### config.mk
export PLATFORM = asap7
export DESIGN_NAME = led_seq_ctrl
export DESIGN_NICKNAME = d
export VERILOG_FILES = /design/src/rtl/led_seq_ctrl.sv
export SDC_FILE = /design/constraint.sdc
export NUM_CORES = 1
export LEC_CHECK = 0
export BUFFER_PORTS_ARGS = -buffer_cell BUFx2_ASAP7_75t_R
export CAP_MARGIN = 30
export CORE_ASPECT_RATIO = 0.7
export CORE_MARGIN = 1.2
export CORE_UTILIZATION = 35
export CORNER = WC
export DETAILED_ROUTE_END_ITERATION = 7
export HOLD_SLACK_MARGIN = 10.0
export PLACE_DENSITY = 0.59
export SYNTH_ARGS = -nofsm -noshare
export SYNTH_HDL_FRONTEND = slang
export SYNTH_SLANG_ARGS = --single-unit
### constraint.sdc
# times in ps, capacitances in fF
create_clock -name clk -period 350 [get_ports clk]
set_input_delay 52.5 -clock clk [delete_from_list [all_inputs] [get_ports clk]]
set_output_delay 52.5 -clock clk [all_outputs]
set_load 3 [all_outputs]
### src/rtl/led_seq_ctrl.sv
// -----------------------------------------------------------------------------
// led_seq_ctrl
// Sequencer for an LED group mapper. It steps a 3-bit position once every
// TICK_DIV clock cycles while running and holds a 4-bit pattern nibble beside
// it. A three-state FSM (IDLE / RUN / HOLD) decides when the position moves,
// freezes or clears. Every output comes straight from a flop.
//
// Parameters
//   TICK_DIV  clock cycles per position step (1..65535)
//
// Ports
//   clk      in   system clock; all state changes on its rising edge
//   rst      in   asynchronous active-high reset
//   start    in   run request (IDLE->RUN, HOLD->RUN); ignored while stop is high
//   stop     in   hold request in RUN, clear request in HOLD
//   dir      in   step direction: 0 = increment, 1 = decrement
//   load     in   capture patt_in into the pattern register
//   patt_in  in   new pattern nibble
//   pos      out  position select (registered)
//   patt     out  pattern nibble (registered)
//   busy     out  high exactly while the FSM is in RUN (registered)
//   wrap     out  one-cycle pulse following a 7->0 or 0->7 step (registered)
// -----------------------------------------------------------------------------
module led_seq_ctrl #(
    parameter int TICK_DIV = 4
) (
    input  logic       clk,
    input  logic       rst,
    input  logic       start,
    input  logic       stop,
    input  logic       dir,
    input  logic       load,
    input  logic [3:0] patt_in,
    output logic [2:0] pos,
    output logic [3:0] patt,
    output logic       busy,
    output logic       wrap
);

    // The counter is at least one bit wide, so TICK_DIV=1 leaves it stuck at 0
    // and every RUN cycle becomes a step cycle.
    localparam int            CW     = (TICK_DIV > 1) ? $clog2(TICK_DIV) : 1;
    localparam logic [CW-1:0] C_LAST = CW'(TICK_DIV - 1);

    typedef enum logic [1:0] {
        ST_IDLE = 2'd0,
        ST_RUN  = 2'd1,
        ST_HOLD = 2'd2
    } state_t;

    state_t        r_state;
    state_t        w_state_nxt;
    logic [CW-1:0] r_cnt;
    logic [CW-1:0] w_cnt_nxt;
    logic [2:0]    r_pos;
    logic [2:0]    w_pos_nxt;
    logic [3:0]    r_patt;
    logic          r_busy;
    logic          w_busy_nxt;
    logic          r_wrap;
    logic          w_wrap_nxt;
    logic          w_step;

    // A step happens on the last count of an interval while running.
    assign w_step = (r_state == ST_RUN) && (r_cnt == C_LAST);

    // State register.
    always_ff @(posedge clk or posedge rst) begin
        if (rst) begin
            r_state <= ST_IDLE;
        end else begin
            r_state <= w_state_nxt;
        end
    end

    // Next-state logic; stop outranks start in every state.
    always_comb begin
        w_state_nxt = r_state;
        case (r_state)
            ST_IDLE: begin
                if (start && !stop) begin
                    w_state_nxt = ST_RUN;
                end else begin
                    w_state_nxt = ST_IDLE;
                end
            end
            ST_RUN: begin
                if (stop) begin
                    w_state_nxt = ST_HOLD;
                end else begin
                    w_state_nxt = ST_RUN;
                end
            end
            ST_HOLD: begin
                if (stop) begin
                    w_state_nxt = ST_IDLE;
                end else if (start) begin
                    w_state_nxt = ST_RUN;
                end else begin
                    w_state_nxt = ST_HOLD;
                end
            end
            default: begin
                // Unused encoding: fall back to the safe idle state.
                w_state_nxt = ST_IDLE;
            end
        endcase
    end

    // Output logic: next values of the counter, position, wrap pulse and busy.
    always_comb begin
        w_cnt_nxt  = r_cnt;
        w_pos_nxt  = r_pos;
        w_wrap_nxt = 1'b0;
        w_busy_nxt = (w_state_nxt == ST_RUN);
        case (r_state)
            ST_IDLE: begin
                w_cnt_nxt = {CW{1'b0}};
                w_pos_nxt = 3'd0;
            end
            ST_RUN: begin
                if (w_step) begin
                    // The step still lands when stop arrives on the step cycle.
                    w_cnt_nxt = {CW{1'b0}};
                    if (dir) begin
                        w_pos_nxt  = r_pos - 3'd1;
                        w_wrap_nxt = (r_pos == 3'd0);
                    end else begin
                        w_pos_nxt  = r_pos + 3'd1;
                        w_wrap_nxt = (r_pos == 3'd7);
                    end
                end else if (stop) begin
                    // Freeze mid-interval so a resume finishes the same interval.
                    w_cnt_nxt = r_cnt;
                end else begin
                    w_cnt_nxt = r_cnt + CW'(1'b1);
                end
            end
            ST_HOLD: begin
                if (stop) begin
                    w_cnt_nxt = {CW{1'b0}};
                    w_pos_nxt = 3'd0;
                end else begin
                    w_cnt_nxt = r_cnt;
                    w_pos_nxt = r_pos;
                end
            end
            default: begin
                w_cnt_nxt = {CW{1'b0}};
                w_pos_nxt = 3'd0;
            end
        endcase
    end

    // Datapath registers: tick counter, position, busy flag and wrap pulse.
    always_ff @(posedge clk or posedge rst) begin
        if (rst) begin
            r_cnt  <= {CW{1'b0}};
            r_pos  <= 3'd0;
            r_busy <= 1'b0;
            r_wrap <= 1'b0;
        end else begin
            r_cnt  <= w_cnt_nxt;
            r_pos  <= w_pos_nxt;
            r_busy <= w_busy_nxt;
            r_wrap <= w_wrap_nxt;
        end
    end

    // Pattern register: changed only by load, never by FSM activity.
    always_ff @(posedge clk or posedge rst) begin
        if (rst) begin
            r_patt <= 4'h0;
        end else if (load) begin
            r_patt <= patt_in;
        end else begin
            r_patt <= r_patt;
        end
    end

    assign pos  = r_pos;
    assign patt = r_patt;
    assign busy = r_busy;
    assign wrap = r_wrap;

endmodule

==> Yosys cells after proc, flatten, opt, wreduce, memory -nomap -nowiden <==
Index checks and enable logic that the tools add are counted.
{ "classes": {"n_addsub": 3, "reduce_logical": 7, "n_eq_ne": 8, "mux": 16} }
{ "op_table": {"columns": ["operator", "count"], "rows": [
  ["2-to-1 mux 2 bit", 6],
  ["2-to-1 mux 3 bit", 3],
  ["case mux 2 bit (3 select lines)", 1],
  ["case mux 3 bit (2 select lines)", 1],
  ["== test 2 x 1 -> 1 bit, second input constant", 2],
  ["== test 2 bit, second input constant", 2],
  ["2-to-1 mux 1 bit", 4],
  ["inequality test 2 bit, second input constant", 2],
  ["case mux 2 bit (2 select lines)", 1],
  ["AND reduction 2 bit", 2],
  ["adder 3 x 1 -> 3 bit, second input constant", 1],
  ["== test 3 bit, second input constant", 1],
  ["logical NOT 3 bit", 1],
  ["inequality test 3 bit, second input constant", 1],
  ["subtractor 3 x 1 -> 3 bit, second input constant", 1],
  ["adder 2 x 1 -> 2 bit, second input constant", 1],
  ["logical AND 1 bit", 2],
  ["logical NOT 2 bit", 1],
  ["logical NOT 1 bit", 1]
]} }
{ "word_totals": {"regBits": 13, "output_inout_bits": 9, "wordCells": 40} }

==> Longest topological paths before layout <==
Gate-level depths: netlist of the first run.
{ "depth": {"word_depth": 5, "mapped_depth": 5} }

==> Worst setup path before layout of the first run <==
OpenSTA, ideal clock, no wires.
{ "synth_timing": {"kind": "register to register", "startpoint": "register r_pos[1], in the netlist pos[1]", "endpoint": "register r_pos[2], in the netlist pos[2]", "slack_ps": 24.7, "stages_incl_launch_ff": 5, "path_buffers": 0, "arrival_time_ps": 291.4, "path_cell_list": "DFFASRHQNx1 > INVx1 > AO21x1 > AND5x1 > AO21x2"} }
{ "synth_via": {"elab_chain_cells": 4, "word_cells_on_any_way": 5} }
{ "synth_rtl": {"columns": ["item", "line_no", "source"], "rows": [
  ["start, declared", "55", "logic [2:0] r_pos;"],
  ["start signal, assigned", "164", "r_pos <= w_pos_nxt;"],
  ["adder 3 x 1 -> 3 bit or subtractor 3 x 1 -> 3 bit (tied branches)", "129, 126", null],
  ["2-to-1 mux 3 bit *", "125", "if (dir) begin"],
  ["2-to-1 mux 3 bit *", "122", "if (w_step) begin"],
  ["case mux 3 bit (2 select lines) *", "116", "case (r_state)"]
]} }
Every way passes the cells marked *; elsewhere a longest branch is shown, timed or not. The select of a mux whose other input is x is not followed.
A chain may end at the register's enable or synchronous reset.

==> results.md, run 1 <==
- Root Buffer Master: BUFx2
- Final GP Congestion: between 0.4 and 0.5
- Synthesized area: just over 10 um2
- Mean Syn Cell Area: about 0.13 um2
- CP arrival: ~360 ps
- Max-slew headroom: approximately half
- Core area: between 20 and 30 um2
- Cells after synthesis: between 70 and 80
- Worst-Skew Late Latency: about 59 ps
- M3 Wirelength: 78 um
- First-pass GRT wire length: approximately 310 um
- Share of layout cells above drive strength 1: 35.8%
- CTS max path bufs: 2
- RSZ-0062 raised after global routing: false
- Die height: 6.94 um
- Slowest Stage Delay on Critical Path: roughly 140 ps
- Final hold vios: 0
- Fillers: between 150 and 200
- Synth Register Bits: 12
- Post-Route Setup TNS: 0 ps
- Final Slew Violations: 0
- Worst path bufs/invs: 1
- Top delay family on crit path: flip-flops
- Drt drc: 0
- Crit path required time: roughly 380 ps
- Max cap viols: 0
- Leak: between 100 and 150 nW
- ANT cells: 0
- Vias in the first global route: approximately 740
- Worst-Margin Slew: around 160 ps
- Compound-gate portion of the synthesized area: between 10% and 20%
- Adder-Cell Fraction of Synth Area: 0%
- Worst Clk Skew: slightly below 5 ps
- Post-synthesis xor/xnor area fraction: roughly 1.7%
- Register area share after synthesis: between 40% and 50%
- Total clock sinks: 12
- CP max FO: 8
- CP cell instances: INVx5, AND2x2, AND5x1, AO21x2
- WL final: between 150 and 200 um
- M2 wire length: between 70 and 80 um
- Tightest Hold Check Type: input pin to async pin
- Vias: 774
- Worst setup EP type: flop
- Tcrit/Tclk final: between 90% and 100%
- Status: finished clean
- Row Count: 16
- Async SR Flop Fraction: 100%
- Pwr dens: 7340 nW/um2
- Iteration-0 DRC Markers: 24
- Clk pin slew, worst setup/hold paths: 32 ps
- Area of the multi-input gates: around 4.4 um2
- WL M4: 13 um
- Yosys Warn Count: 1
- Final setup viols: 0
- Tmin final: roughly 330 ps
- CTS tree: done
- Ports: 19
- Die width: roughly 8.9 um
- Layout area overhead: 26.5%
- Largest family of logic cells by synthesized area: simple AND/OR/NAND/NOR gates
- Worst Setup Start Kind: flop
- Max VDD drop: roughly 0.0014 V
- FF+latch area: between 4 and 5 um2
- Die area: just over 60 um2
- Number of port buffers: 18
- Critical Path Slowest Stage Cell: DFFASRHQNx1
- Predominant post-synthesis flop cell: DFFASRHQNx1
- Initial Util: ~37%
- Unique masters post-synth: 26
- Post-DP HPWL: between 100 and 150 um
- GRT Residual Overflow: 0
- Largest net degree at the start of global routing: 13
- GRT Util Overall: under 10%
- Fmax achieved: 3030 MHz
- H-tree lvl count: 1
- Pwr Total: around 0.096 mW
- # nets final: roughly 120
- Total CTS buffers: 3
- Final ANT Viol Nets: 0
- Type of the worst setup path: flop to flop
- Simple-gate share of the synthesized area: between 20% and 30%
- Via density: roughly 5.5
- Number of iterations in the first detailed-routing pass: 2
- Routed wire per std cell: around 1.3 um
-- through the flow --
stage | instance area, um2 | setup slack [ps] | instances | hold WS [ps] | util, %
after global routing | 13.0 | 7.53 | 141 | 28.3 | 47.0
after floorplan | 10.8 | 24.7 | 90 | 63.2 | -
after detailed placement | 12.7 | 27.1 | 137 | 99.1 | 45.9
final | 13.0 | 19.8 | 141 | 26.3 | 47.0
after CTS | 12.9 | 2.96 | 140 | 28.3 | 46.6
after global placement | 12.7 | 32.8 | 137 | 100 | 45.9
-- worst reg2reg max path, stage delays in order (launching register included) --
cell         delay, ps
DFFASRHQNx1        140
INVx5               24
AND2x2              46
AND5x1              64
AO21x2              26
-- final cells by class --
type / instances / share of cell area, %
multi-input cells: 43 / 33.9
clock buffers: 3 / 1.68
flip-flops and latches: 12 / 34.9
tie cells: 12 / 4.03
well taps: 32 / 7.16
repair buffers: 21 / 11.9
inverters: 18 / 6.49
-- layer usage --
metal  track usage (%)  vias to the layer above  part of all wire, %
M1                   -                      303                    -
M3                6.71                       48                   43
M7                   0                        -                    0
M2                8.41                      409                   39
M4                1.74                       14                  7.1
M5                2.77                        0                  9.8
M6                   0                        0                    0
-- worst paths after layout --
path                               from         end  slack [ps]  cells past startpoint
worst max-delay path               busy      pos[2]          20                      4
min in group clk                  start  r_state[1]          32                      3
worst max register to register     busy      pos[2]          20                      4
worst min-delay path                rst    r_cnt[0]          26                      2
worst min register to register  patt[2]     patt[2]         104                      2
max in group asynchronous           rst    r_cnt[1]         287                      2
-- synth_stat cells (3+ instances only) --
library cell | n | share of area, %
BUFx2 | 3 | 2.1
NAND2x1 | 5 | 4.2
NOR2x1 | 3 | 2.5
INVx1 | 17 | 7.2
AO21x1 | 3 | 2.5
DFFASRHQNx1 | 12 | 44
AND3x1 | 3 | 2.5
OA21x2 | 7 | 6.9
OR3x1 | 3 | 2.5
-- registers in the layout, indices dropped and copies added (netlist names) --
| name | count |
|---|---|
| wrap | 1 |
| r_cnt | 2 |
| busy | 1 |
| pos | 3 |
| patt | 4 |
| r_state | 1 |
-- what timing repair did --
action	CTS	global route
setup buffers	0	1
setup endpoints to repair	0	1
hold buffers	0	0
resized for setup	0	0
-- cell usage in the layout (no fill, tap or decap), types with 2 or more instances in the layout --
| master | n |
|---|---|
| AND2x2 | 2 |
| AND3x1 | 3 |
| AND4x1 | 2 |
| AO21x1 | 3 |
| AO32x1 | 2 |
| BUFx2 | 23 |
| DFFASRHQNx1 | 12 |
| INVx1 | 17 |
| NAND2x1 | 5 |
| NOR2x1 | 3 |
| OA211x2 | 2 |
| OA21x2 | 7 |
| OAI21x1 | 2 |
| OR3x1 | 3 |
| OR4x1 | 2 |
| TIEHIx1 | 12 |
-- cells by family (layout without fill, tap and decap cells) --
group | Yosys count | count (layout)
AOI/OAI and AO/OA | 18 | 18
xor gates and xnor gates | 1 | 1
buffers and inverters | 23 | 42
DFF | 12 | 12
other | 1 | 12
and+or+nand+nor | 24 | 24
-- report_power, final --
part	switching [mW]	internal [mW]	leakage, nW
sequential	0.00781	0.0320	26.3
combinational	0.0193	0.0200	96.3
clock	0.00946	0.00687	2.83
total	0.0365	0.0590	125
Power figures use the tool's default switching activity.
==> inputs of run 2 (changes only) <==
MAX_ROUTING_LAYER = M5   (was unset)
==> run 2 against run 1 <==
Net effect: via count increased by 0.65%; critical path depth stayed put; hold slack improved by 1.5 ps; utilization rose by 0.21 points; global-route usage grew 1.3 points; total power grew 0.86%; setup slack got worse by 1.4 ps; final area up 0.45%; combinational power is 1% higher; critical path type unchanged; critical endpoint unchanged; largest power group unchanged; highest routed layer unchanged.
==> results.md, run 2 (same netlist as run 1, synthesis figures left out) <==
- Row Count: 16
- Die area: 61.7 um2
- Hold-fix buffers, CTS: 0
- Crit path required time: ~380 ps
- Tcrit/Tclk final: a little over nine tenths
- Tightest Hold Check Type: input pin to async pin
- Vias in the first global route: about 720
- Post-DP HPWL: 149 um
- GRT Residual Overflow: 0
- Most frequent cells in the layout: 25 x BUFx2, 17 x INVx1, 12 x DFFASRHQNx1, 12 x TIEHIx1, 7 x OA21x2
- Die width: a little under 9 um
- Die height: around 6.9 um
- Post-CTS resize count: 0
- Root Buffer Master: BUFx2
- Final Worst Setup Slack: approximately 18 ps
- Status: finished clean
- Via density: between 5 and 6
- CTS tree: done
- CP arrival: between 300 and 400 ps
- Post-place setup slack: between 20 and 30 ps
- Final ANT Viol Nets: 0
- Iteration-0 DRC Markers: 27
- Max-slew headroom: about half
- CTS max path bufs: 2
- Max VDD drop: ~0.0012 V
- Final setup viols: 0
- Worst-Skew Late Latency: between 50 and 60 ps
- Routed wire per std cell: about 1.3 um
- Largest register FFs: 4
- Type of the worst setup path: flop to flop
- M2 wire length: about 72 um
- Initial Util: between 30% and 40%
- Final hold vios: 0
- Final GP Congestion: ~0.49
- Most common cell after layout, fill and taps aside: BUFx2
- Top Metal Used: M5
- Total CTS buffers: 3
- Postcts setup bufs: 0
- Drt drc: 0
- Worst Setup Start Kind: flop
- Post-Route Setup TNS: 0 ps
- Clk pin slew, worst setup/hold paths: ~32 ps
- Fmax achieved: approximately 3000 MHz
- Worst setup EP type: flop
- M3 Wirelength: a little under 80 um
- Number of port buffers: 18
- Vias: 779
- RSZ-0062 raised after global routing: false
- # nets final: ~120
- First-pass GRT wire length: 315 um
- CP max FO: 8
- Worst-Margin Slew: roughly 160 ps
- Final Slew Violations: 0
- GRT Util Overall: ~5.2%
- Total clock sinks: 12
- Leak: 126 nW
- Largest net degree at the start of global routing: 13
- ANT cells: 0
- WL final: roughly 180 um
- Ports: 19
- H-tree lvl count: 1
- Worst Clk Skew: approximately 4.3 ps
- Tmin final: ~330 ps
- Max cap viols: 0
- Pwr dens: roughly 7400 nW/um2
- Core area: between 20 and 30 um2
- Layout area overhead: 27.0%
- Share of layout cells above drive strength 1: between 30% and 40%
- Number of iterations in the first detailed-routing pass: 2
- WL M4: approximately 16 um
## run 2: through the flow
stage                     util, %  hold WS (ps)  cell area [um2]  std cells  total power, mW
after CTS                    46.6          28.5             12.9        140           0.0945
final                        47.2          27.8             13.1        142           0.0964
after floorplan                 -          63.2             10.8         90           0.0736
after global placement       45.9           100             12.7        137           0.0779
after detailed placement     45.9           100             12.7        137           0.0784
after global routing         47.2          29.0             13.1        142            0.101
## run 2: per-layer routing
| layer | up-vias | GRT usage, % |
|---|---|---|
| M1 | 305 | - |
| M2 | 412 | 8.90 |
| M3 | 48 | 6.40 |
| M4 | 14 | 1.68 |
| M5 | 0 | 3.04 |
| M6 | 0 | - |
| M7 | - | - |
## run 2: report_power, final
group | leakage [nW] | total, mW | internal [mW] | switching [mW]
Clock | 2.83 | 0.0162 | 0.00687 | 0.00936
Combinational | 96.9 | 0.0398 | 0.0205 | 0.0192
Sequential | 26.3 | 0.0404 | 0.0321 | 0.00833
## run 2: final timing paths
check / start / to / slack (ps) / cells past startpoint
max in group asynchronous: rst / r_cnt[1] / 287 / 2
hold / removal: rst / r_cnt[0] / 28 / 2
setup / recovery: busy / pos[2] / 18 / 4
min in group clk: start / r_state[1] / 34 / 3
setup reg to reg: busy / pos[2] / 18 / 4
hold reg to reg: patt[3] / patt[3] / 104 / 2
## run 2: final cells by class
type                            instances  area, um2
Fill cell                             148       14.7
Sequential cell                        12       4.55
Multi-Input combinational cell         43       4.42
Timing Repair Buffer                   22       1.60
Tap cell                               32      0.933
Inverter                               18      0.846
Tie cell                               12      0.525
Clock buffer                            3      0.219
## run 2: critical path: stages (launching register included)
cell and delay [ps]:
DFFASRHQNx1 140, INVx5 25, AND2x2 47, AND5x1 64
AO21x2 26
==> inputs of run 3 (changes only) <==
ABC_AREA = 1   (was unset)
PLACE_DENSITY = 0.6   (was 0.59)
==> run 3 against run 2 <==
Net effect: cell count shrank 5.6%; utilization increased by 3.2 points; clock skew about the same; synthesized area is 5.1% lower; flip-flop and latch count unchanged; clock power up 53%; critical path depth grew 3; total power shrank 14%; sequential power shrank 22%; routed wire length fell by 17%; global-route usage down 0.44 points; critical path type unchanged; critical endpoint unchanged; highest routed layer unchanged.
==> results.md, run 3 <==
- ANT cells: 0
- Critical Path Slowest Stage Cell: DFFASRHQNx1
- Worst Clk Skew: approximately 4.3 ps
- Most frequent cells in the layout: 22 x BUFx2, 16 x INVx1, 12 x DFFASRHQNx1, 12 x TIEHIx1, 11 x NOR2x1
- Total CTS buffers: 3
- R2r setup slk: around 32 ps
- Worst setup EP type: flop
- Post-CTS resize count: 0
- Crit path required time: between 300 and 400 ps
- Yosys Warn Count: 1
- Adder-Cell Fraction of Synth Area: 0%
- Area contributors post-synth: DFFASRHQNx1 46%, NOR2x1 9.8%, AO21x1 7.2%, INVx1 7.2%, NOR2x2 4.5%
- Flop pwr share: roughly two fifths
- Post-Route Setup TNS: 0 ps
- Die height: about 7 um
- # nets final: 115
- Clk pin slew, worst setup/hold paths: between 30 and 40 ps
- WL final: about 150 um
- Share of power burned in combinational logic: about a third
- Tmin final: 318 ps
- Die area: 59.5 um2
- Largest family of logic cells by synthesized area: simple AND/OR/NAND/NOR gates
- Reg2reg end: pos[2]
- Total clock sinks: 12
- Max cap viols: 0
- Post-DP HPWL: 127 um
- Die width: roughly 8.7 um
- Internal: between 0.05 and 0.06 mW
- Number of port buffers: 18
- Row Count: 15
- HP Start: patt_in[1]
- CTS tree: done
- Worst-Margin Slew: roughly 160 ps
- Worst-Skew Late Latency: 60 ps
- Final GP Congestion: ~0.49
- Fillers: 147
- Synthesized area: ~9.8 um2
- CTS max path bufs: 2
- Routed wire per std cell: roughly 1.1 um
- Sw Share: 35.1%
- Postcts setup bufs: 0
- GRT Residual Overflow: 0
- Vias in the first global route: 640
- CP most frequent cell: NOR2x2
- Worst reg2reg startpoint: busy
- Tightest Hold Check Type: input pin to flop
- Async SR Flop Fraction: between 90% and 100%
- Finished Cell Area: roughly 13 um2
- Iteration-0 DRC Markers: 3
- R2R depth: 7
- Compound-gate portion of the synthesized area: between 10% and 20%
- Count leader, synth: INVx1
- Initial Util: approximately 39%
- Slowest Stage Delay on Critical Path: around 110 ps
- Max-slew headroom: 48.9%
- Area share of the largest cell type after synthesis: between 40 and 50%
- Cell depth of the worst hold path: 2
- Ports: 19
- CP max FO: 4
- H-tree lvl count: 1
- Mean Syn Cell Area: approximately 0.14 um2
- Tcrit/Tclk final: 90.8%
- RSZ-0062 raised after global routing: false
- Status: finished clean
- Cells after synthesis: between 70 and 80
- Post-synthesis xor/xnor area fraction: 1.64%
- Final setup viols: 0
- Core area: around 25 um2
- Predominant post-synthesis flop cell: DFFASRHQNx1
- GRT Util Overall: between 4 and 5%
- Drt drc: 0
- Post-place setup slack: between 30 and 40 ps
- Unique masters post-synth: 19
- Largest register FFs: 4
- Final Worst Setup Slack: around 32 ps
- Pwr dens: 6470 nW/um2
- Synth Register Bits: 12
- Hold-fix buffers, CTS: 0
- Number of iterations in the first detailed-routing pass: 2
- Final Slew Violations: 0
- Placement-stage cell area: about 12 um2
- Largest net degree at the start of global routing: 13
- Clock share of power: between 30% and 40%
- Worst Setup Start Kind: flop
- Net Switching: 0.0290 mW
- Max VDD drop: 0.00102 V
- Root Buffer Master: BUFx2
- Vias: 634
- Cell taking the most area after synthesis: DFFASRHQNx1
- Fmax achieved: around 3100 MHz
- Most common cell after layout, fill and taps aside: BUFx2
- Pwr Total: around 0.083 mW
- Share of layout cells above drive strength 1: approximately a third
- CP arrival: ~350 ps
- Synth cell count leaders: 16 x INVx1, 12 x DFFASRHQNx1, 11 x NOR2x1
- First-pass GRT wire length: 271 um
- Layout area overhead: 30.6%
- Leak: 115 nW
- Via density: about 4.7
- Type of the worst setup path: flop to flop
- Final hold vios: 0
- WHS Endpoint: patt[1]
- CP cell instances: INVx5, NAND2x2, NOR2x2, NOR2x2, NAND2x2, AND2x4, NOR2x2
- Final ANT Viol Nets: 0
- Register area share after synthesis: 46.5%
- Simple-gate share of the synthesized area: roughly 26%
run 3: cell types whose count changed after synthesis, moves of 3 or more:
cell / change
NOR2x1: +8
AO21x1: +5
OA21x2: -7
NOR2x2: +3
AND3x1: -3
OR3x1: -3
run 3: metrics by stage:
stage               hold WS, ps  cells  util, %
floorplan                  62.4     83        -
global placement           87.6    130     48.8
detailed placement         87.7    130     48.8
CTS                        13.8    134     50.3
global route               10.8    134     50.3
finish                     16.5    134     50.3
run 3: area by class of cell:
| class | instances | area (um2) | area share [%] |
|---|---|---|---|
| tap | 30 | 0.875 | 6.85 |
| inverter | 17 | 0.802 | 6.28 |
| multi-input combinational | 40 | 4.24 | 33.2 |
| timing repair buffer | 19 | 1.39 | 10.8 |
| tie | 12 | 0.525 | 4.11 |
| clock buffer | 4 | 0.394 | 3.08 |
| sequential | 12 | 4.55 | 35.6 |
run 3: cell families (layout without fill, tap and decap cells):
family                 Yosys count  after routing
flip-flops                      12             12
AND/OR/NAND/NOR                 24             24
AO/OA/AOI/OAI                   15             15
other                            1             12
buffers and inverters           19             40
XOR/XNOR                         1              1
run 3: per-layer routing:
layer / GRT usage (%) / routed length, um / up-vias
M6: - / 0 / 0
M5: 1.32 / 8 / 0
M1: - / - / 267
M3: 6.09 / 60 / 29
M7: - / 0 / -
M2: 8.50 / 74 / 329
M4: 2.11 / 9 / 9
run 3: worst max-delay path by stage:
stage / end / cells after the start / from
3_5_place_dp: pos[2] / 7 / busy
5_1_grt: pos[0] / 3 / pos[0]
3_3_place_gp: pos[2] / 7 / busy
4_1_cts: pos[0] / 3 / pos[0]
6_report: pos[2] / 7 / busy
2_1_floorplan: pos[2] / 7 / busy
run 3: power by group through the flow:
stage / Combinational, mW / Sequential [mW] / Clock, mW
3_3_place_gp: 0.0263 / 0.0321 / 0
4_1_cts: 0.0265 / 0.0317 / 0.0257
3_5_place_dp: 0.0265 / 0.0323 / 0
2_1_floorplan: 0.0216 / 0.0319 / 0
6_report: 0.0262 / 0.0316 / 0.0248
5_1_grt: 0.0280 / 0.0320 / 0.0268
run 3: critical path, delay by kind of cell, from the launching register on:
kind,cells,cell delay [ps]
buffers and inverters,1,26
AND/OR/NAND/NOR,6,153
flip-flops,1,114
